### config.mk
export PLATFORM = ihp-sg13g2
export DESIGN_NAME = swap_scheduler
export DESIGN_NICKNAME = d
export VERILOG_FILES = /design/src/rtl/swap_pkg.sv /design/src/rtl/swap_rr_arb.sv /design/src/rtl/swap_scheduler.sv
export SDC_FILE = /design/constraint.sdc
export NUM_CORES = 1
export LEC_CHECK = 0
export ABC_CLOCK_PERIOD_IN_PS = 2000
export BUFFER_PORTS_ARGS = -buffer_cell sg13g2_buf_2
export CORE_UTILIZATION = 29
export CTS_BUF_LIST = sg13g2_buf_4 sg13g2_buf_8
export DETAILED_ROUTE_END_ITERATION = 7
export GPL_TIMING_DRIVEN = 0
export SYNTH_ARGS = -nofsm -noshare
export SYNTH_HDL_FRONTEND = slang
export SYNTH_SLANG_ARGS = --single-unit
export TNS_END_PERCENT = 1
### constraint.sdc
create_clock -name clk -period 2 [get_ports clk]
set_input_delay 0.2 -clock clk [delete_from_list [all_inputs] [get_ports clk]]
set_output_delay 0.2 -clock clk [all_outputs]
set_load 0.05 [all_outputs]
### src/rtl/swap_pkg.sv
// ============================================================================
// Module      : swap_pkg
// Description : Shared types and constants for the register-pair swap scheduler.
// Revision    : 1.0 - initial release
// ============================================================================
`default_nettype none

package swap_pkg;

  typedef enum logic [2:0] {
    IDLE = 3'd0,
    RD_A = 3'd1,
    RD_B = 3'd2,
    WR_A = 3'd3,
    WR_B = 3'd4,
    DONE = 3'd5
  } swap_state_t;

  // Bank read data arrives one cycle after the address; WR_A relies on this to bypass B's value.
  localparam int RD_LATENCY = 1;
  localparam int STATS_W    = 16;

  function automatic logic [STATS_W-1:0] sat_inc(input logic [STATS_W-1:0] v);
    return (&v) ? v : v + 1'b1;
  endfunction

endpackage

`default_nettype wire

### src/rtl/swap_rr_arb.sv
// ============================================================================
// Module      : swap_rr_arb
// Description : Round-robin arbiter; search starts one past the last winner.
// Revision    : 1.0 - initial release
// ============================================================================
`default_nettype none

module swap_rr_arb #(
  parameter int NUM_REQ = 2,
  parameter int ID_W    = (NUM_REQ > 1) ? $clog2(NUM_REQ) : 1
) (
  input  logic               clk,
  input  logic               rst,
  input  logic [NUM_REQ-1:0] req,
  input  logic               update,
  output logic [NUM_REQ-1:0] grant,
  output logic [ID_W-1:0]    grant_id,
  output logic               grant_any
);

  logic [ID_W-1:0] r_last;
  int              w_cand;
  logic [ID_W-1:0] w_cand_id;

  always_comb begin
    grant     = '0;
    grant_id  = '0;
    grant_any = 1'b0;
    w_cand    = 0;
    w_cand_id = '0;
    for (int k = 1; k <= NUM_REQ; k++) begin
      w_cand = int'(r_last) + k;
      if (w_cand >= NUM_REQ) begin
        w_cand = w_cand - NUM_REQ;
      end
      w_cand_id = ID_W'(w_cand);
      if (!grant_any && req[w_cand_id]) begin
        grant[w_cand_id] = 1'b1;
        grant_id         = w_cand_id;
        grant_any        = 1'b1;
      end
    end
  end

  // Reset to the highest index so requester 0 is first in line.
  always_ff @(posedge clk or posedge rst) begin
    if (rst) begin
      r_last <= ID_W'(NUM_REQ - 1);
    end else if (update && grant_any) begin
      r_last <= grant_id;
    end
  end

endmodule

`default_nettype wire

### src/rtl/swap_scheduler.sv
// ============================================================================
// Module      : swap_scheduler
// Description : Round-robin sequencer of register-pair swaps on a single-port
//               bank (read A, read B, write A, write B). Optional swap counter
//               enabled by defining SWAP_SCHED_STATS_EN.
// Revision    : 1.0 - initial release
// ============================================================================
`default_nettype none

module swap_scheduler
  import swap_pkg::*;
#(
  parameter int   NUM_REQ  = 2,
  parameter int   NUM_REGS = 8,
  parameter int   DATA_W   = 32,
  parameter int   IDX_W    = $clog2(NUM_REGS),
  localparam int  ID_W     = (NUM_REQ > 1) ? $clog2(NUM_REQ) : 1
) (
  input  logic                     clk,
  input  logic                     rst,
  input  logic [NUM_REQ-1:0]       req_valid,
  input  logic [NUM_REQ*IDX_W-1:0] req_idx_a,
  input  logic [NUM_REQ*IDX_W-1:0] req_idx_b,
  output logic [NUM_REQ-1:0]       req_ready,
  output logic                     done_valid,
  output logic [ID_W-1:0]          done_id,
  output logic                     done_err,
  output logic [IDX_W-1:0]         rf_addr,
  input  logic [DATA_W-1:0]        rf_rd_data,
  output logic                     rf_wr_en,
  output logic [DATA_W-1:0]        rf_wr_data
`ifdef SWAP_SCHED_STATS_EN
  ,
  output logic [STATS_W-1:0]       swap_count
`endif
);

  swap_state_t        r_state;
  swap_state_t        w_next;
  logic [IDX_W-1:0]   r_idx_a;
  logic [IDX_W-1:0]   r_idx_b;
  logic [ID_W-1:0]    r_id;
  logic               r_err;
  logic [DATA_W-1:0]  r_ta;
  logic [DATA_W-1:0]  r_tb;

  logic [NUM_REQ-1:0] w_grant;
  logic [ID_W-1:0]    w_grant_id;
  logic               w_grant_any;
  logic               w_idle;
  logic [IDX_W-1:0]   w_sel_a;
  logic [IDX_W-1:0]   w_sel_b;
  logic               w_bad;
  logic               w_same;

  assign w_idle = (r_state == IDLE);

  swap_rr_arb #(
    .NUM_REQ (NUM_REQ),
    .ID_W    (ID_W)
  ) u_arb (
    .clk       (clk),
    .rst       (rst),
    .req       (req_valid),
    .update    (w_idle),
    .grant     (w_grant),
    .grant_id  (w_grant_id),
    .grant_any (w_grant_any)
  );

  assign w_sel_a = req_idx_a[w_grant_id*IDX_W +: IDX_W];
  assign w_sel_b = req_idx_b[w_grant_id*IDX_W +: IDX_W];
  assign w_bad   = (int'(w_sel_a) >= NUM_REGS) || (int'(w_sel_b) >= NUM_REGS);
  assign w_same  = (w_sel_a == w_sel_b);

  // Masked during reset so every output reads 0 while rst is high.
  assign req_ready = (w_idle && !rst) ? w_grant : '0;

  always_comb begin
    w_next     = r_state;
    rf_addr    = '0;
    rf_wr_en   = 1'b0;
    rf_wr_data = '0;
    done_valid = 1'b0;
    done_id    = '0;
    done_err   = 1'b0;
    case (r_state)
      IDLE: begin
        if (w_grant_any) begin
          w_next = (w_bad || w_same) ? DONE : RD_A;
        end
      end
      RD_A: begin
        rf_addr = r_idx_a;
        w_next  = RD_B;
      end
      RD_B: begin
        rf_addr = r_idx_b;
        w_next  = WR_A;
      end
      WR_A: begin
        rf_addr    = r_idx_a;
        rf_wr_en   = 1'b1;
        rf_wr_data = rf_rd_data;
        w_next     = WR_B;
      end
      WR_B: begin
        rf_addr    = r_idx_b;
        rf_wr_en   = 1'b1;
        rf_wr_data = r_ta;
        w_next     = DONE;
      end
      DONE: begin
        done_valid = 1'b1;
        done_id    = r_id;
        done_err   = r_err;
        w_next     = IDLE;
      end
      default: w_next = IDLE;
    endcase
  end

  always_ff @(posedge clk or posedge rst) begin
    if (rst) begin
      r_state <= IDLE;
      r_idx_a <= '0;
      r_idx_b <= '0;
      r_id    <= '0;
      r_err   <= 1'b0;
      r_ta    <= '0;
      r_tb    <= '0;
    end else begin
      r_state <= w_next;
      case (r_state)
        IDLE: begin
          if (w_grant_any) begin
            r_idx_a <= w_sel_a;
            r_idx_b <= w_sel_b;
            r_id    <= w_grant_id;
            r_err   <= w_bad;
          end
        end
        RD_B:    r_ta <= rf_rd_data;
        WR_A:    r_tb <= rf_rd_data;
        default: ;
      endcase
    end
  end

`ifdef SWAP_SCHED_STATS_EN
  logic [STATS_W-1:0] r_swap_count;

  always_ff @(posedge clk or posedge rst) begin
    if (rst) begin
      r_swap_count <= '0;
    end else if ((r_state == DONE) && !r_err) begin
      r_swap_count <= sat_inc(r_swap_count);
    end
  end

  assign swap_count = r_swap_count;
`endif

endmodule

`default_nettype wire

# Yosys cells after proc, flatten, opt, wreduce, memory -nomap -nowiden

Index checks and enable logic that the tools add are counted.

Register bits after elaboration: 43
Logic and storage cells: 64

Add/subtract/negate cells: 4
$mul: 1
$lt $le $gt $ge: 6
Equality and inequality tests: 7
Shift operators: 2
Multiplexer cells: 25
Bitwise operators: 1
Reduce and logical (&&, ||, !) cells: 12

Operators with widths:

| kind                  | count |
|---|---|
| $pmux W32 S2          | 1 |
| $mux W1               | 15 |
| $pmux W3 S5           | 1 |
| $shiftx A6 B4 Y3      | 2 |
| $eq A3 B2 Y1 const B  | 2 |
| $eq A3 B3 Y1 const B  | 2 |
| $mux W2               | 3 |
| $mux W3               | 2 |
| $pmux W3 S2           | 1 |
| $reduce_or A2 Y1      | 3 |
| $logic_and A1 B1 Y1   | 5 |
| $lt A1 B2 Y1 const B  | 2 |
| $add A1 B2 Y3 const B | 1 |
| $eq A3 B1 Y1 const B  | 1 |
| $eq A3 B3 Y1          | 1 |
| $ge A3 B2 Y1 const B  | 1 |
| $logic_not A3 Y1      | 1 |
| $mul A1 B2 Y3 const B | 1 |
| $add A1 B1 Y2 const B | 1 |
| $demux W1 S1          | 2 |
| $ge A1 B1 Y1 const B  | 2 |
| $ge A2 B2 Y1 const B  | 1 |
| $logic_not A1 Y1      | 2 |
| $ne A2 B2 Y1 const B  | 1 |
| other kinds (3)       | 4 |

# Depth between registers and ports, before layout

Gate-level depths: netlist of run 1.

Word-level depth: 15
Mapped depth: 7
Depth with buffers taken out: 4

# Hierarchy

From an unflattened synthesis of run 1, not the netlist that was laid out.

Cells, all modules: 233
Area, all modules: 4,391.3 µm²

Modules (own cells, without submodules):

| module         | times used | cells an instance | area an instance (µm²) | seq. area each (µm²) |
|---|---|---|---|---|
| swap_scheduler | 1          | 222               | 4,258.9                | 2,057.5 |
| swap_rr_arb    | 1          | 11                | 132.5                  | 49.0 |

# Worst setup path before layout of run 1

No wires, ideal clock.

Path type: input-to-output
From: in rst
To: out req_ready[1]
Arrival time: 1.423 ns
Required time: 1.800 ns
Setup slack: 0.377 ns
Stages: 3
Path buffers: 0
Cells stage by stage: inv_1 > and2_1 > nor2b_1

Longest elaborated chain between the ends: 3

Ends and longest elaborated chain:

| what                       | line                 | text |
|---|---|---|
| start: declaration         | swap_scheduler.sv:20 | `input logic rst,` |
| $logic_not A1 Y1 (no line) | -                    |  |
| $logic_and A1 B1 Y1        | swap_scheduler.sv:77 | `assign req_ready = (w_idle && !rst) ? w_grant : '0;` |
| $mux W2                    | swap_scheduler.sv:77 |  |
| end: declaration           | swap_scheduler.sv:24 | `output logic [NUM_REQ-1:0] req_ready,` |

Every way passes these cells.

# Final worst setup path of run 1

From: reg r_state[0]
To: out rf_wr_data[0]

Longest elaborated chain between the ends: 2
Elaborated cells between the ends (all ways): 3
Classes of those cells: eq/ne (2); mux (1)

Ends and longest elaborated chain:

| what                                                | line                  | text |
|---|---|---|
| start: declaration                                  | swap_scheduler.sv:38  | `swap_state_t r_state;` |
| start signal: assignment                            | swap_scheduler.sv:133 | `r_state <= w_next;` |
| $eq A3 B3 Y1 / $eq A3 B2 Y1 (equally long branches) | swap_scheduler.sv:87  | `case (r_state)` |
| $pmux W32 S2 (*)                                    | swap_scheduler.sv:87  |  |
| end: declaration                                    | swap_scheduler.sv:31  | `output logic [DATA_W-1:0] rf_wr_data` |

Mark *: on every way between the ends. The rest lies on a longest branch, timed or not.

==> run summary, run 1 <==
status: completed
die width: 156.8 µm
Skew-Pair Late Insertion Delay: 0.23 ns
final core utilization: 0.3796
Sw Pwr: 1.358 mW
Post-Layout Cell Count: 335
CP max FO: 8
hold crit path type: input pin to flip-flop
Core Box Area: 14230 µm²
Tap Cells: 0
Worst VDD drop: 6644 µV
Final #Nets: 380
CP endpoint: rf_wr_data[0]
cell-internal power: 2.824 mW
Area growth, synth to finish: 25.51%
I/O pins: 89
Fillers: 907
post-route antenna net violation count: 0
Leakage: 587.4 nW
Die Height: 156.8 µm
Final Cycle Share: 0.9049
Starting Density: 0.3024
element type at the critical path start: flip-flop
RSZ-0062 raised after global routing: false
die area: 24590 µm²
final setup margin: 0.1901 ns
largest net degree at the start of global routing: 9
Mean Syn Cell Area: 20.11 µm²
Ant. Diodes: 0
max-cap violations: 0
WP data arrival: 1.61 ns
placed insts: 321
# clock sinks: 43
synth warn: 1
vias per cell: 5.463
power density over the cells: 774.4 nW/µm²
Cell variety after synth: 25
Worst-path clk slew: 0.05 ns
H-tree levels: 3
switching share of power: 0.3247
Clock Tree Buf Depth: 2
Vias: 1830
DP Worst Slack: 0.3631 ns
DRT Wirelength: 9.284 mm
reg2reg end: r_ta[11]
CTS tree: built
PnR Total Power: 4.183 mW
CP Class: flip-flop to primary output
# setup viols final: 0
drt drc: 0
root buf cell: buf_4
Setup Total Neg Slack: 0 ns
Period minus WS final: 1.810 ns
Relative slew margins: 0.9003
GRT Util Overall: 0.05173
FF-to-FF path depth: 7
Logic pwr share: 0.455
achievable clock frequency: 552.5 MHz
initial antenna violation count: 0
actual slew at the worst max-slew pin: 0.2501 ns
Yosys reg bits: 43
Syn Std Cell Area: 4304 µm²
Reg-to-Reg Start: r_state[0]
register area share after synthesis: 0.4896
grt ovf: 0
Post-Synthesis Cells: 214
postcts setup bufs: 0
RePlAce Congestion: 0.5246
FF-to-FF setup slack: 0.70 ns
Max Slew Vio Count: 0
Clock Skews: 0.002188 ns
drt pass-1 iters: 4
max-fanout violation count: 0
Worst setup startpoint: r_state[0]
WL per Instance: 27.71 µm
Worst EP required: 1.80 ns
TritonCTS buffer count: 9
layout cell share with drive strength beyond 1: 0.3552
endpoints failing hold: 0
number of core rows: 31
1st-iter DRT viols: 64
port bufs: 87
global-route wire length before repair: 13.90 mm
Clock Power Share: 0.090
Seq pwr share: 0.455
Net Count, Synth: 262
post-detail-place hpwl: 7.601 mm
vias in the first global route: 2031
critical path capture point type: primary output
## registers in the layout (all words and copies together) (netlist names)
signal,count
r_ta,32
r_idx_a,3
r_idx_b,3
r_state,3
r_id,1
u_arb.r_last,1
## metrics by stage
step           area (µm²)  hold slack [ns]
3_5_place_dp         5238           0.2805
4_1_cts              5396           0.1513
3_3_place_gp         5093           0.2758
2_1_floorplan        4304           0.2616
6_report             5401           0.1637
5_1_grt              5401           0.1377
## cell usage in the layout (no fill, tap or decap)
| cell type | netlist | routed |
|---|---|---|
| xor2_1 | 1 | 1 |
| nor3_2 | 1 | 1 |
| a22oi_1 | 33 | 33 |
| nand2_2 | 1 | 1 |
| a21oi_1 | 1 | 1 |
| xnor2_1 | 7 | 7 |
| and3_1 | 1 | 1 |
| buf_2 | 0 | 90 |
| buf_4 | 6 | 15 |
| tielo | 1 | 1 |
| dfrbpq_1 | 43 | 43 |
| and2_1 | 3 | 3 |
| mux2_1 | 46 | 46 |
| buf_8 | 5 | 5 |
| inv_1 | 36 | 41 |
| nor2b_1 | 5 | 5 |
| nor2b_2 | 1 | 1 |
| nor2_2 | 1 | 1 |
| buf_1 | 1 | 18 |
| nor4_1 | 1 | 1 |
| nand3_1 | 2 | 2 |
| buf_16 | 4 | 4 |
| and2_2 | 1 | 1 |
| nand2_1 | 5 | 5 |
| o21ai_1 | 6 | 6 |
| nor2_1 | 2 | 2 |
## timing repair
item / in CTS / in global routing
endpoints found under the hold margin: 0 / 0
endpoints found under the setup margin: 0 / 17
hold buffers: 0 / 0
gates resized for setup: 0 / 3
## worst max-delay path, stage by stage (launching register included)
cell	delay, ns
dfrbpq_1	0.22
buf_16	0.09
buf_1	0.16
nor2b_2	0.20
and2_2	0.14
buf_8	0.09
buf_16	0.07
buf_2	0.12
a22oi_1	0.08
inv_1	0.05
buf_2	0.15
## power groups by stage
stage	registers, mW	logic (mW)	clock network (mW)
floorplan	1.88	1.46	0
global placement	1.91	1.86	0
detailed placement	1.92	1.92	0
CTS	1.91	1.93	0.387
global route	1.94	2.05	0.423
finish	1.90	1.90	0.377
## synthesized netlist by cell type, drive strengths merged
cell | number | area [µm²]
a21oi | 1 | 9.072
a22oi | 33 | 358.0
and2 | 4 | 38.10
and3 | 1 | 12.70
buf | 16 | 393.7
dfrbpq | 43 | 2107
inv | 36 | 196.0
mux2 | 46 | 834.6
nand2 | 6 | 47.17
nand3 | 2 | 18.14
nor2 | 3 | 25.40
nor2b | 6 | 58.06
nor3 | 1 | 16.33
nor4 | 1 | 10.89
o21ai | 6 | 54.43
tielo | 1 | 7.258
xnor2 | 7 | 101.6
xor2 | 1 | 14.52
## layout make-up
class	instances	area [µm²]	share of cell area
clock buffers	9	130.6	0.02419
tie cells	1	7.258	0.001344
repair buffers	107	939.9	0.1740
plain buffers	16	393.7	0.07289
inverters	36	196.0	0.03628
clock inverters	5	27.22	0.005039
flip-flops and latches	43	2107	0.3900
multi-input cells	118	1600	0.2963
## layer usage
layer | vias to the layer above | part of all wire | global-route usage | wire (µm)
Metal4 | 0 | 0.0060 | 0 | 56
Metal3 | 14 | 0.46 | 0.08492 | 4243
Metal5 | - | 0 | 0 | 0
Metal2 | 814 | 0.54 | 0.1263 | 4985
Metal1 | 1002 | - | - | -
## worst min path at each step
stage               cells after the start      startpoint  endpoint  slack [ns]
finish                                  2  rf_rd_data[15]  r_ta[15]        0.16
floorplan                               2            r_id      r_id        0.26
global placement                        2            r_id      r_id        0.28
CTS                                     2  rf_rd_data[21]  r_ta[21]        0.15
detailed placement                      2            r_id      r_id        0.28
global route                            2  rf_rd_data[21]  r_ta[21]        0.14
## cell families (layout without fill, tap and decap cells)
kind of cell | count (synthesis) | after routing | share of synthesized area
XOR/XNOR | 8 | 8 | 0.02699
AND/OR/NAND/NOR | 24 | 24 | 0.05271
flip-flops | 43 | 43 | 0.4896
multiplexers | 46 | 46 | 0.1940
AO/OA/AOI/OAI | 40 | 40 | 0.09797
other | 1 | 1 | 0.001687
buffers and inverters | 52 | 173 | 0.1371
No activity file was read; power rests on OpenSTA's default activity.
==> run 2: changes to the inputs <==
--- a/config.mk
+++ b/config.mk
@@ -7,10 +7,11 @@
 export LEC_CHECK = 0
 export ABC_CLOCK_PERIOD_IN_PS = 2000
 export BUFFER_PORTS_ARGS = -buffer_cell sg13g2_buf_2
-export CORE_UTILIZATION = 29
+export CORE_UTILIZATION = 57
 export CTS_BUF_LIST = sg13g2_buf_4 sg13g2_buf_8
 export DETAILED_ROUTE_END_ITERATION = 7
 export GPL_TIMING_DRIVEN = 0
+export PLACE_DENSITY = 0.89
 export SYNTH_ARGS = -nofsm -noshare
 export SYNTH_HDL_FRONTEND = slang
 export SYNTH_SLANG_ARGS = --single-unit
==> run 2 against run 1 <==
Effect of this change: first-iteration DRC count is 16% higher; critical path type unchanged; final area is 0.10% lower; cell count stayed put; non-clock buffer count stayed put; power is 0.23% lower; clock power hardly changed.
==> run summary, run 2 (synthesis results as in run 1) <==
Relative slew margins: 0.9052 (+0.004951)
Fillers: 321 (-65%)
critical path capture point type: primary output
Setup Total Neg Slack: 0 ns (unchanged)
Seq pwr share: 0.458 (+0.003)
Final #Nets: 380 (unchanged)
drt drc: 0 (unchanged)
Worst-path clk slew: 0.05 ns (about the same)
Worst EP required: 1.80 ns (about the same)
achievable clock frequency: 535.8 MHz (-3.0%)
I/O pins: 89 (unchanged)
DP Worst Slack: 0.3902 ns (+0.02715 ns)
port bufs: 87 (unchanged)
TritonCTS buffer count: 9 (unchanged)
global-route wire length before repair: 12.99 mm (-6.5%)
Worst VDD drop: 4505 µV (-32%)
Clock Skews: 0.003940 ns (+0.001752 ns)
post-route antenna net violation count: 0 (unchanged)
number of core rows: 22 (-29%)
most common cell after layout, fill and taps aside: buf_2
status: completed
Vias: 1868 (+2.1%)
hold crit path type: input pin to flip-flop
Ant. Diodes: 0 (unchanged)
CP max FO: 8 (unchanged)
Core Box Area: 7185 µm² (-50%)
CTS hold repair buffers: 0 (unchanged)
RSZ-0062 raised after global routing: false
Sw Pwr: 1.354 mW (-0.32%)
max-cap violations: 0 (unchanged)
Logic pwr share: 0.452 (-0.003)
vias per cell: 5.576 (+2.1%)
Skew-Pair Late Insertion Delay: 0.23 ns (about the same)
1st-iter DRT viols: 74 (+16%)
# setup viols final: 0 (unchanged)
final setup margin: 0.1335 ns (-0.05665 ns)
Hold Startpoint: rf_rd_data[28]
vias in the first global route: 1977 (-2.7%)
largest net degree at the start of global routing: 9 (unchanged)
Most flops, register: r_ta
Area growth, synth to finish: 25.38%
Max Slew Vio Count: 0 (unchanged)
Leakage: 155.1 nW (-74%)
CTS tree: built
die width: 121.9 µm (-22%)
Final Cycle Share: 0.9333 (+0.02832)
H-tree levels: 3 (unchanged)
max FFs per register: 32 (unchanged)
most frequent cells in the layout: buf_2 (87), mux2_1 (46), dfrbpq_1 (43), inv_1 (41), a22oi_1 (33)
GRT Util Overall: 0.08048 (+0.02875)
layout cell share with drive strength beyond 1: 0.3463 (-0.008955)
DRT Wirelength: 8.478 mm (-8.7%)
Reg-to-Reg Start: r_state[0]
Worst setup startpoint: r_state[0]
Die Height: 121.9 µm (-22%)
postcts setup bufs: 0 (unchanged)
CP Class: flip-flop to primary output
WL per Instance: 25.31 µm (-8.7%)
Tap Cells: 0 (unchanged)
Clock Power Share: 0.090 (about the same)
RePlAce Congestion: 0.5208 (-0.72%)
Clock Tree Buf Depth: 2 (unchanged)
die area: 14860 µm² (-40%)
power density over the cells: 773.4 nW/µm² (-0.13%)
element type at the critical path start: flip-flop
# clock sinks: 43 (unchanged)
max-fanout violation count: 0 (unchanged)
grt ovf: 0 (unchanged)
drt pass-1 iters: 4 (unchanged)
Starting Density: 0.5990 (+0.2966)
worst hold margin: 0.1662 ns (+0.002540 ns)
actual slew at the worst max-slew pin: 0.2377 ns (-0.01242 ns)
root buf cell: buf_4
post-detail-place hpwl: 6.979 mm (-8.2%)
initial antenna violation count: 0 (unchanged)
cell-internal power: 2.820 mW (-0.17%)
Resize count post-CTS: 0 (unchanged)
WP data arrival: 1.67 ns (+0.06 ns)
switching share of power: 0.3244 (about the same)
Period minus WS final: 1.867 ns (+0.05665 ns)
endpoints failing hold: 0 (unchanged)
==> run 2: cell types whose count changed in the layout (fill, tap and decap cells not counted) <==
cell | before | now
buf_2 | 90 | 87
buf_1 | 18 | 21
==> run 2: final timing paths <==
path | end | depth (start not counted) | slack (ns)
max in group asynchronous | r_ta[8] | 5 | 1.23
worst min-delay path | r_ta[28] | 2 | 0.17
min in group asynchronous | r_ta[22] | 4 | 0.46
worst max-delay path | rf_wr_data[18] | 10 | 0.13
worst max register to register | r_ta[14] | 7 | 0.71
worst min register to register | r_id | 2 | 0.29
==> run 2: through the flow <==
stage               std cells  area (µm²)    util  total power [mW]
floorplan                 214        4304       -             3.343
detailed placement        321        5238  0.7290             3.826
global route              335        5396  0.7510             4.372
CTS                       335        5396  0.7510             4.198
global placement          301        5093  0.7088             3.733
finish                    335        5396  0.7510             4.174
==> run 2: cell type report <==
class	instances	area (µm²)	share of cell area
plain buffers	16	393.7	0.07297
clock buffers	9	130.6	0.02421
clock inverters	5	27.22	0.005044
inverters	36	196.0	0.03631
multi-input cells	118	1600	0.2966
flip-flops and latches	43	2107	0.3904
tie cells	1	7.258	0.001345
repair buffers	107	934.4	0.1732
==> run 2: power by group through the flow <==
| stage | Combinational [mW] | Clock, mW | Sequential [mW] |
|---|---|---|---|
| after floorplan | 1.46 | 0 | 1.88 |
| after global placement | 1.82 | 0 | 1.91 |
| after detailed placement | 1.90 | 0 | 1.93 |
| after CTS | 1.91 | 0.377 | 1.92 |
| after global routing | 2.02 | 0.413 | 1.94 |
| final | 1.89 | 0.374 | 1.91 |
==> run 2: critical path, cell delays in order, from the launching register on <==
cell and delay [ns]:
dfrbpq_1 0.22, buf_16 0.09, buf_1 0.16, nor2b_2 0.19, and2_2 0.14, buf_8 0.09, buf_16 0.07, buf_1 0.17
a22oi_1 0.12, inv_1 0.05, buf_2 0.14
==> run 2: metal layers <==
metal | GRT usage | wire (µm) | vias up
Metal3 | 0.1168 | 3680 | 29
Metal1 | - | - | 1001
Metal5 | 0 | 0 | -
Metal4 | 0 | 136 | 0
Metal2 | 0.2170 | 4661 | 838
==> run 3: changes to the inputs <==
--- a/config.mk
+++ b/config.mk
@@ -5,13 +5,14 @@
 export SDC_FILE = /design/constraint.sdc
 export NUM_CORES = 1
 export LEC_CHECK = 0
+export ABC_AREA = 1
 export ABC_CLOCK_PERIOD_IN_PS = 2000
 export BUFFER_PORTS_ARGS = -buffer_cell sg13g2_buf_2
-export CORE_UTILIZATION = 57
+export CORE_UTILIZATION = 30
 export CTS_BUF_LIST = sg13g2_buf_4 sg13g2_buf_8
 export DETAILED_ROUTE_END_ITERATION = 7
 export GPL_TIMING_DRIVEN = 0
-export PLACE_DENSITY = 0.89
+export SKIP_CTS_REPAIR_TIMING = 1
 export SYNTH_ARGS = -nofsm -noshare
 export SYNTH_HDL_FRONTEND = slang
 export SYNTH_SLANG_ARGS = --single-unit
==> run 3 against run 2 <==
Effect of this change: via count rose by 23%; flip-flop and latch count did not move; cell count rose by 32%; sequential power fell by 5%; global-route usage fell by 2.2 points; critical path depth did not move; first-iteration DRC count rose by 46%; clock power barely moved; maximum frequency rose by 2.3%; power fell by 7.0%; register-to-register slack got worse by 0.10 ns; combinational power fell by 11%; critical endpoint is now rf_wr_data[11]; highest routed layer unchanged.
==> run summary, run 3 <==
status: completed
I/O pins: 89 (unchanged)
synth warn: 1 (unchanged)
Tap Cells: 0 (unchanged)
largest net degree at the start of global routing: 9 (unchanged)
Core Box Area: 13950 µm² (+94%)
most common cell after layout, fill and taps aside: buf_2
DP Worst Slack: 0.3276 ns (-0.06266 ns)
WL Metal4: 137 µm (+0.74%)
# clock sinks: 43 (unchanged)
Cell variety after synth: 25 (unchanged)
share of the synthesized area in the top cell type: 0.4905 (+0.0008920)
Clock Tree Buf Depth: 2 (unchanged)
RSZ-0062 raised after global routing: false
WL per Instance: 23.17 µm (-8.5%)
root buf cell: buf_4
Clock Skews: 0.005989 ns (+0.002049 ns)
Area growth, synth to finish: 25.77%
most frequent cells in the layout: buf_2 (93), nand2_1 (75), o21ai_1 (59), inv_1 (57), dfrbpq_1 (43)
drt drc: 0 (unchanged)
global-route wire length before repair: 15.72 mm (+21%)
most area-consuming cells after synthesis: dfrbpq_1 (49%), nand2_1 (13%), o21ai_1 (12%), inv_1 (6.6%), a21oi_1 (4.2%)
max FFs per register: 32 (unchanged)
RePlAce Congestion: 0.5257 (+0.94%)
die width: 154.6 µm (+27%)
Yosys top cell by area: dfrbpq_1
Yosys reg bits: 43 (unchanged)
critical path capture point type: primary output
Setup Total Neg Slack: 0 ns (unchanged)
most frequent cells after synthesis: nand2_1 (75), o21ai_1 (59), inv_1 (52)
hold depth: 3 (+1)
Mean Syn Cell Area: 13.51 µm² (-33%)
die area: 23920 µm² (+61%)
multi-input logic area: 1725 µm² (+7.8%)
max-fanout violation count: 0 (unchanged)
CP Class: flip-flop to primary output
port bufs: 86 (-1.1%)
Starting Density: 0.3079 (-0.2911)
Vias: 2295 (+23%)
Metal2 WL: 5.169 mm (+11%)
Final Cycle Share: 0.9126 (-0.02068)
final setup margin: 0.1749 ns (+0.04136 ns)
Ant. Diodes: 0 (unchanged)
Final #Nets: 486 (+28%)
max-cap violations: 0 (unchanged)
Period minus WS final: 1.825 ns (-0.04136 ns)
element type at the critical path start: flip-flop
grt ovf: 0 (unchanged)
vias per cell: 5.204 (-6.7%)
drt pass-1 iters: 4 (unchanged)
Primary FF master, synth: dfrbpq_1
Net Count, Synth: 366 (+40%)
Die Height: 154.6 µm (+27%)
actual slew at the worst max-slew pin: 0.2299 ns (-0.007721 ns)
hold crit path type: input pin to flip-flop
# setup viols final: 0 (unchanged)
Most flops, register: r_ta
post-detail-place hpwl: 8.367 mm (+20%)
TritonCTS buffer count: 9 (unchanged)
register area share after synthesis: 0.4905 (+0.0008920)
Skew-Pair Late Insertion Delay: 0.23 ns (about the same)
layout cell share with drive strength beyond 1: 0.2698 (-0.07643)
endpoints failing hold: 0 (unchanged)
Max Slew Vio Count: 0 (unchanged)
Post-Synthesis Cells: 318 (+49%)
Worst EP required: 1.80 ns (about the same)
Fillers: 931 (+190%)
GRT Util Overall: 0.05820 (-0.02228)
power density over the cells: 718.3 nW/µm² (-7.1%)
FF-to-FF path depth: 7 (unchanged)
number of core rows: 31 (+41%)
CP max FO: 8 (unchanged)
Syn Std Cell Area: 4295 µm² (-0.21%)
Hold Path Sink: r_ta[7]
register area: 2107 µm² (unchanged)
achievable clock frequency: 547.9 MHz (+2.3%)
final core utilization: 0.3872 (-0.3638)
FF-to-FF setup slack: 0.61 ns (-0.10 ns)
Hold Startpoint: rf_rd_data[7]
vias in the first global route: 2446 (+24%)
Leakage: 557.0 nW (+260%)
Worst-path clk slew: 0.05 ns (about the same)
Metal3 WL: 4.909 mm (+33%)
WP data arrival: 1.63 ns (-0.04 ns)
initial antenna violation count: 0 (unchanged)
most frequent cell after synthesis: nand2_1
CTS tree: built
reg2reg end: r_ta[29]
Worst VDD drop: 9620 µV (+110%)
1st-iter DRT viols: 108 (+46%)
H-tree levels: 3 (unchanged)
DRT Wirelength: 10.22 mm (+21%)
Reg-to-Reg Start: r_state[1]
post-route antenna net violation count: 0 (unchanged)
Relative slew margins: 0.9083 (+0.003080)
==> run 3: stage by stage <==
| step | hold slack (ns) | power (mW) | instances | area [µm²] |
|---|---|---|---|---|
| final | 0.1369 | 3.880 | 441 | 5401 |
| after global routing | 0.1235 | 4.124 | 441 | 5401 |
| after CTS | 0.1311 | 3.923 | 441 | 5400 |
| after detailed placement | 0.2944 | 3.542 | 427 | 5242 |
| after global placement | 0.2903 | 3.443 | 404 | 5075 |
| after floorplan | 0.2814 | 2.979 | 318 | 4295 |
==> run 3: critical path, stage by stage (launching register included) <==
cell and delay (ns):
dfrbpq_1 0.22, nor2_2 0.08, inv_2 0.05, nor2_2 0.09, buf_2 0.17, inv_4 0.05
buf_1 0.16, buf_4 0.12, buf_1 0.14, o21ai_1 0.13, buf_2 0.17
==> run 3: metal layers <==
layer,vias up,global-route usage,part of all wire
Metal5,-,0,0
Metal4,0,0,0.013
Metal3,23,0.1008,0.48
Metal2,1004,0.1356,0.51
Metal1,1268,-,-
==> run 3: how the worst max path moves through the flow <==
stage               startpoint        endpoint  slack (ns)  cells after the start
floorplan                  rst    req_ready[0]        0.26                      3
global placement           rst    req_ready[0]        0.08                      5
detailed placement  r_state[0]  rf_wr_data[15]        0.33                     10
CTS                 r_state[0]  rf_wr_data[15]        0.06                     10
global route        r_state[0]  rf_wr_data[18]       0.005                     10
finish              r_state[0]  rf_wr_data[11]        0.17                     10
==> run 3: area by class of cell <==
type                       instances  area share
clock buffer                       9     0.02419
sequential                        43      0.3900
tie                                1    0.001344
inverter                          55     0.05778
timing repair buffer             109      0.1757
multi-input combinational        204      0.3194
clock inverter                     5    0.005039
buffer                            15     0.02654
==> run 3: report_power, final <==
| group | switching, mW | total (mW) | internal [mW] |
|---|---|---|---|
| logic | 1.18 | 1.69 | 0.503 |
| clock network | 0.198 | 0.371 | 0.173 |
| registers | 0.103 | 1.82 | 1.72 |
| total | 1.48 | 3.88 | 2.40 |
==> run 3: cell families (layout without fill, tap and decap cells) <==
logic type      count (synthesis)  in the layout  share of synthesized area
xor+xnor                        1              1                   0.003380
flops                          43             43                     0.4905
compound gates                 82             82                     0.1766
simple gates                  121            121                     0.2218
other cells                     1              1                   0.001690
buf+inv                        70            193                     0.1060
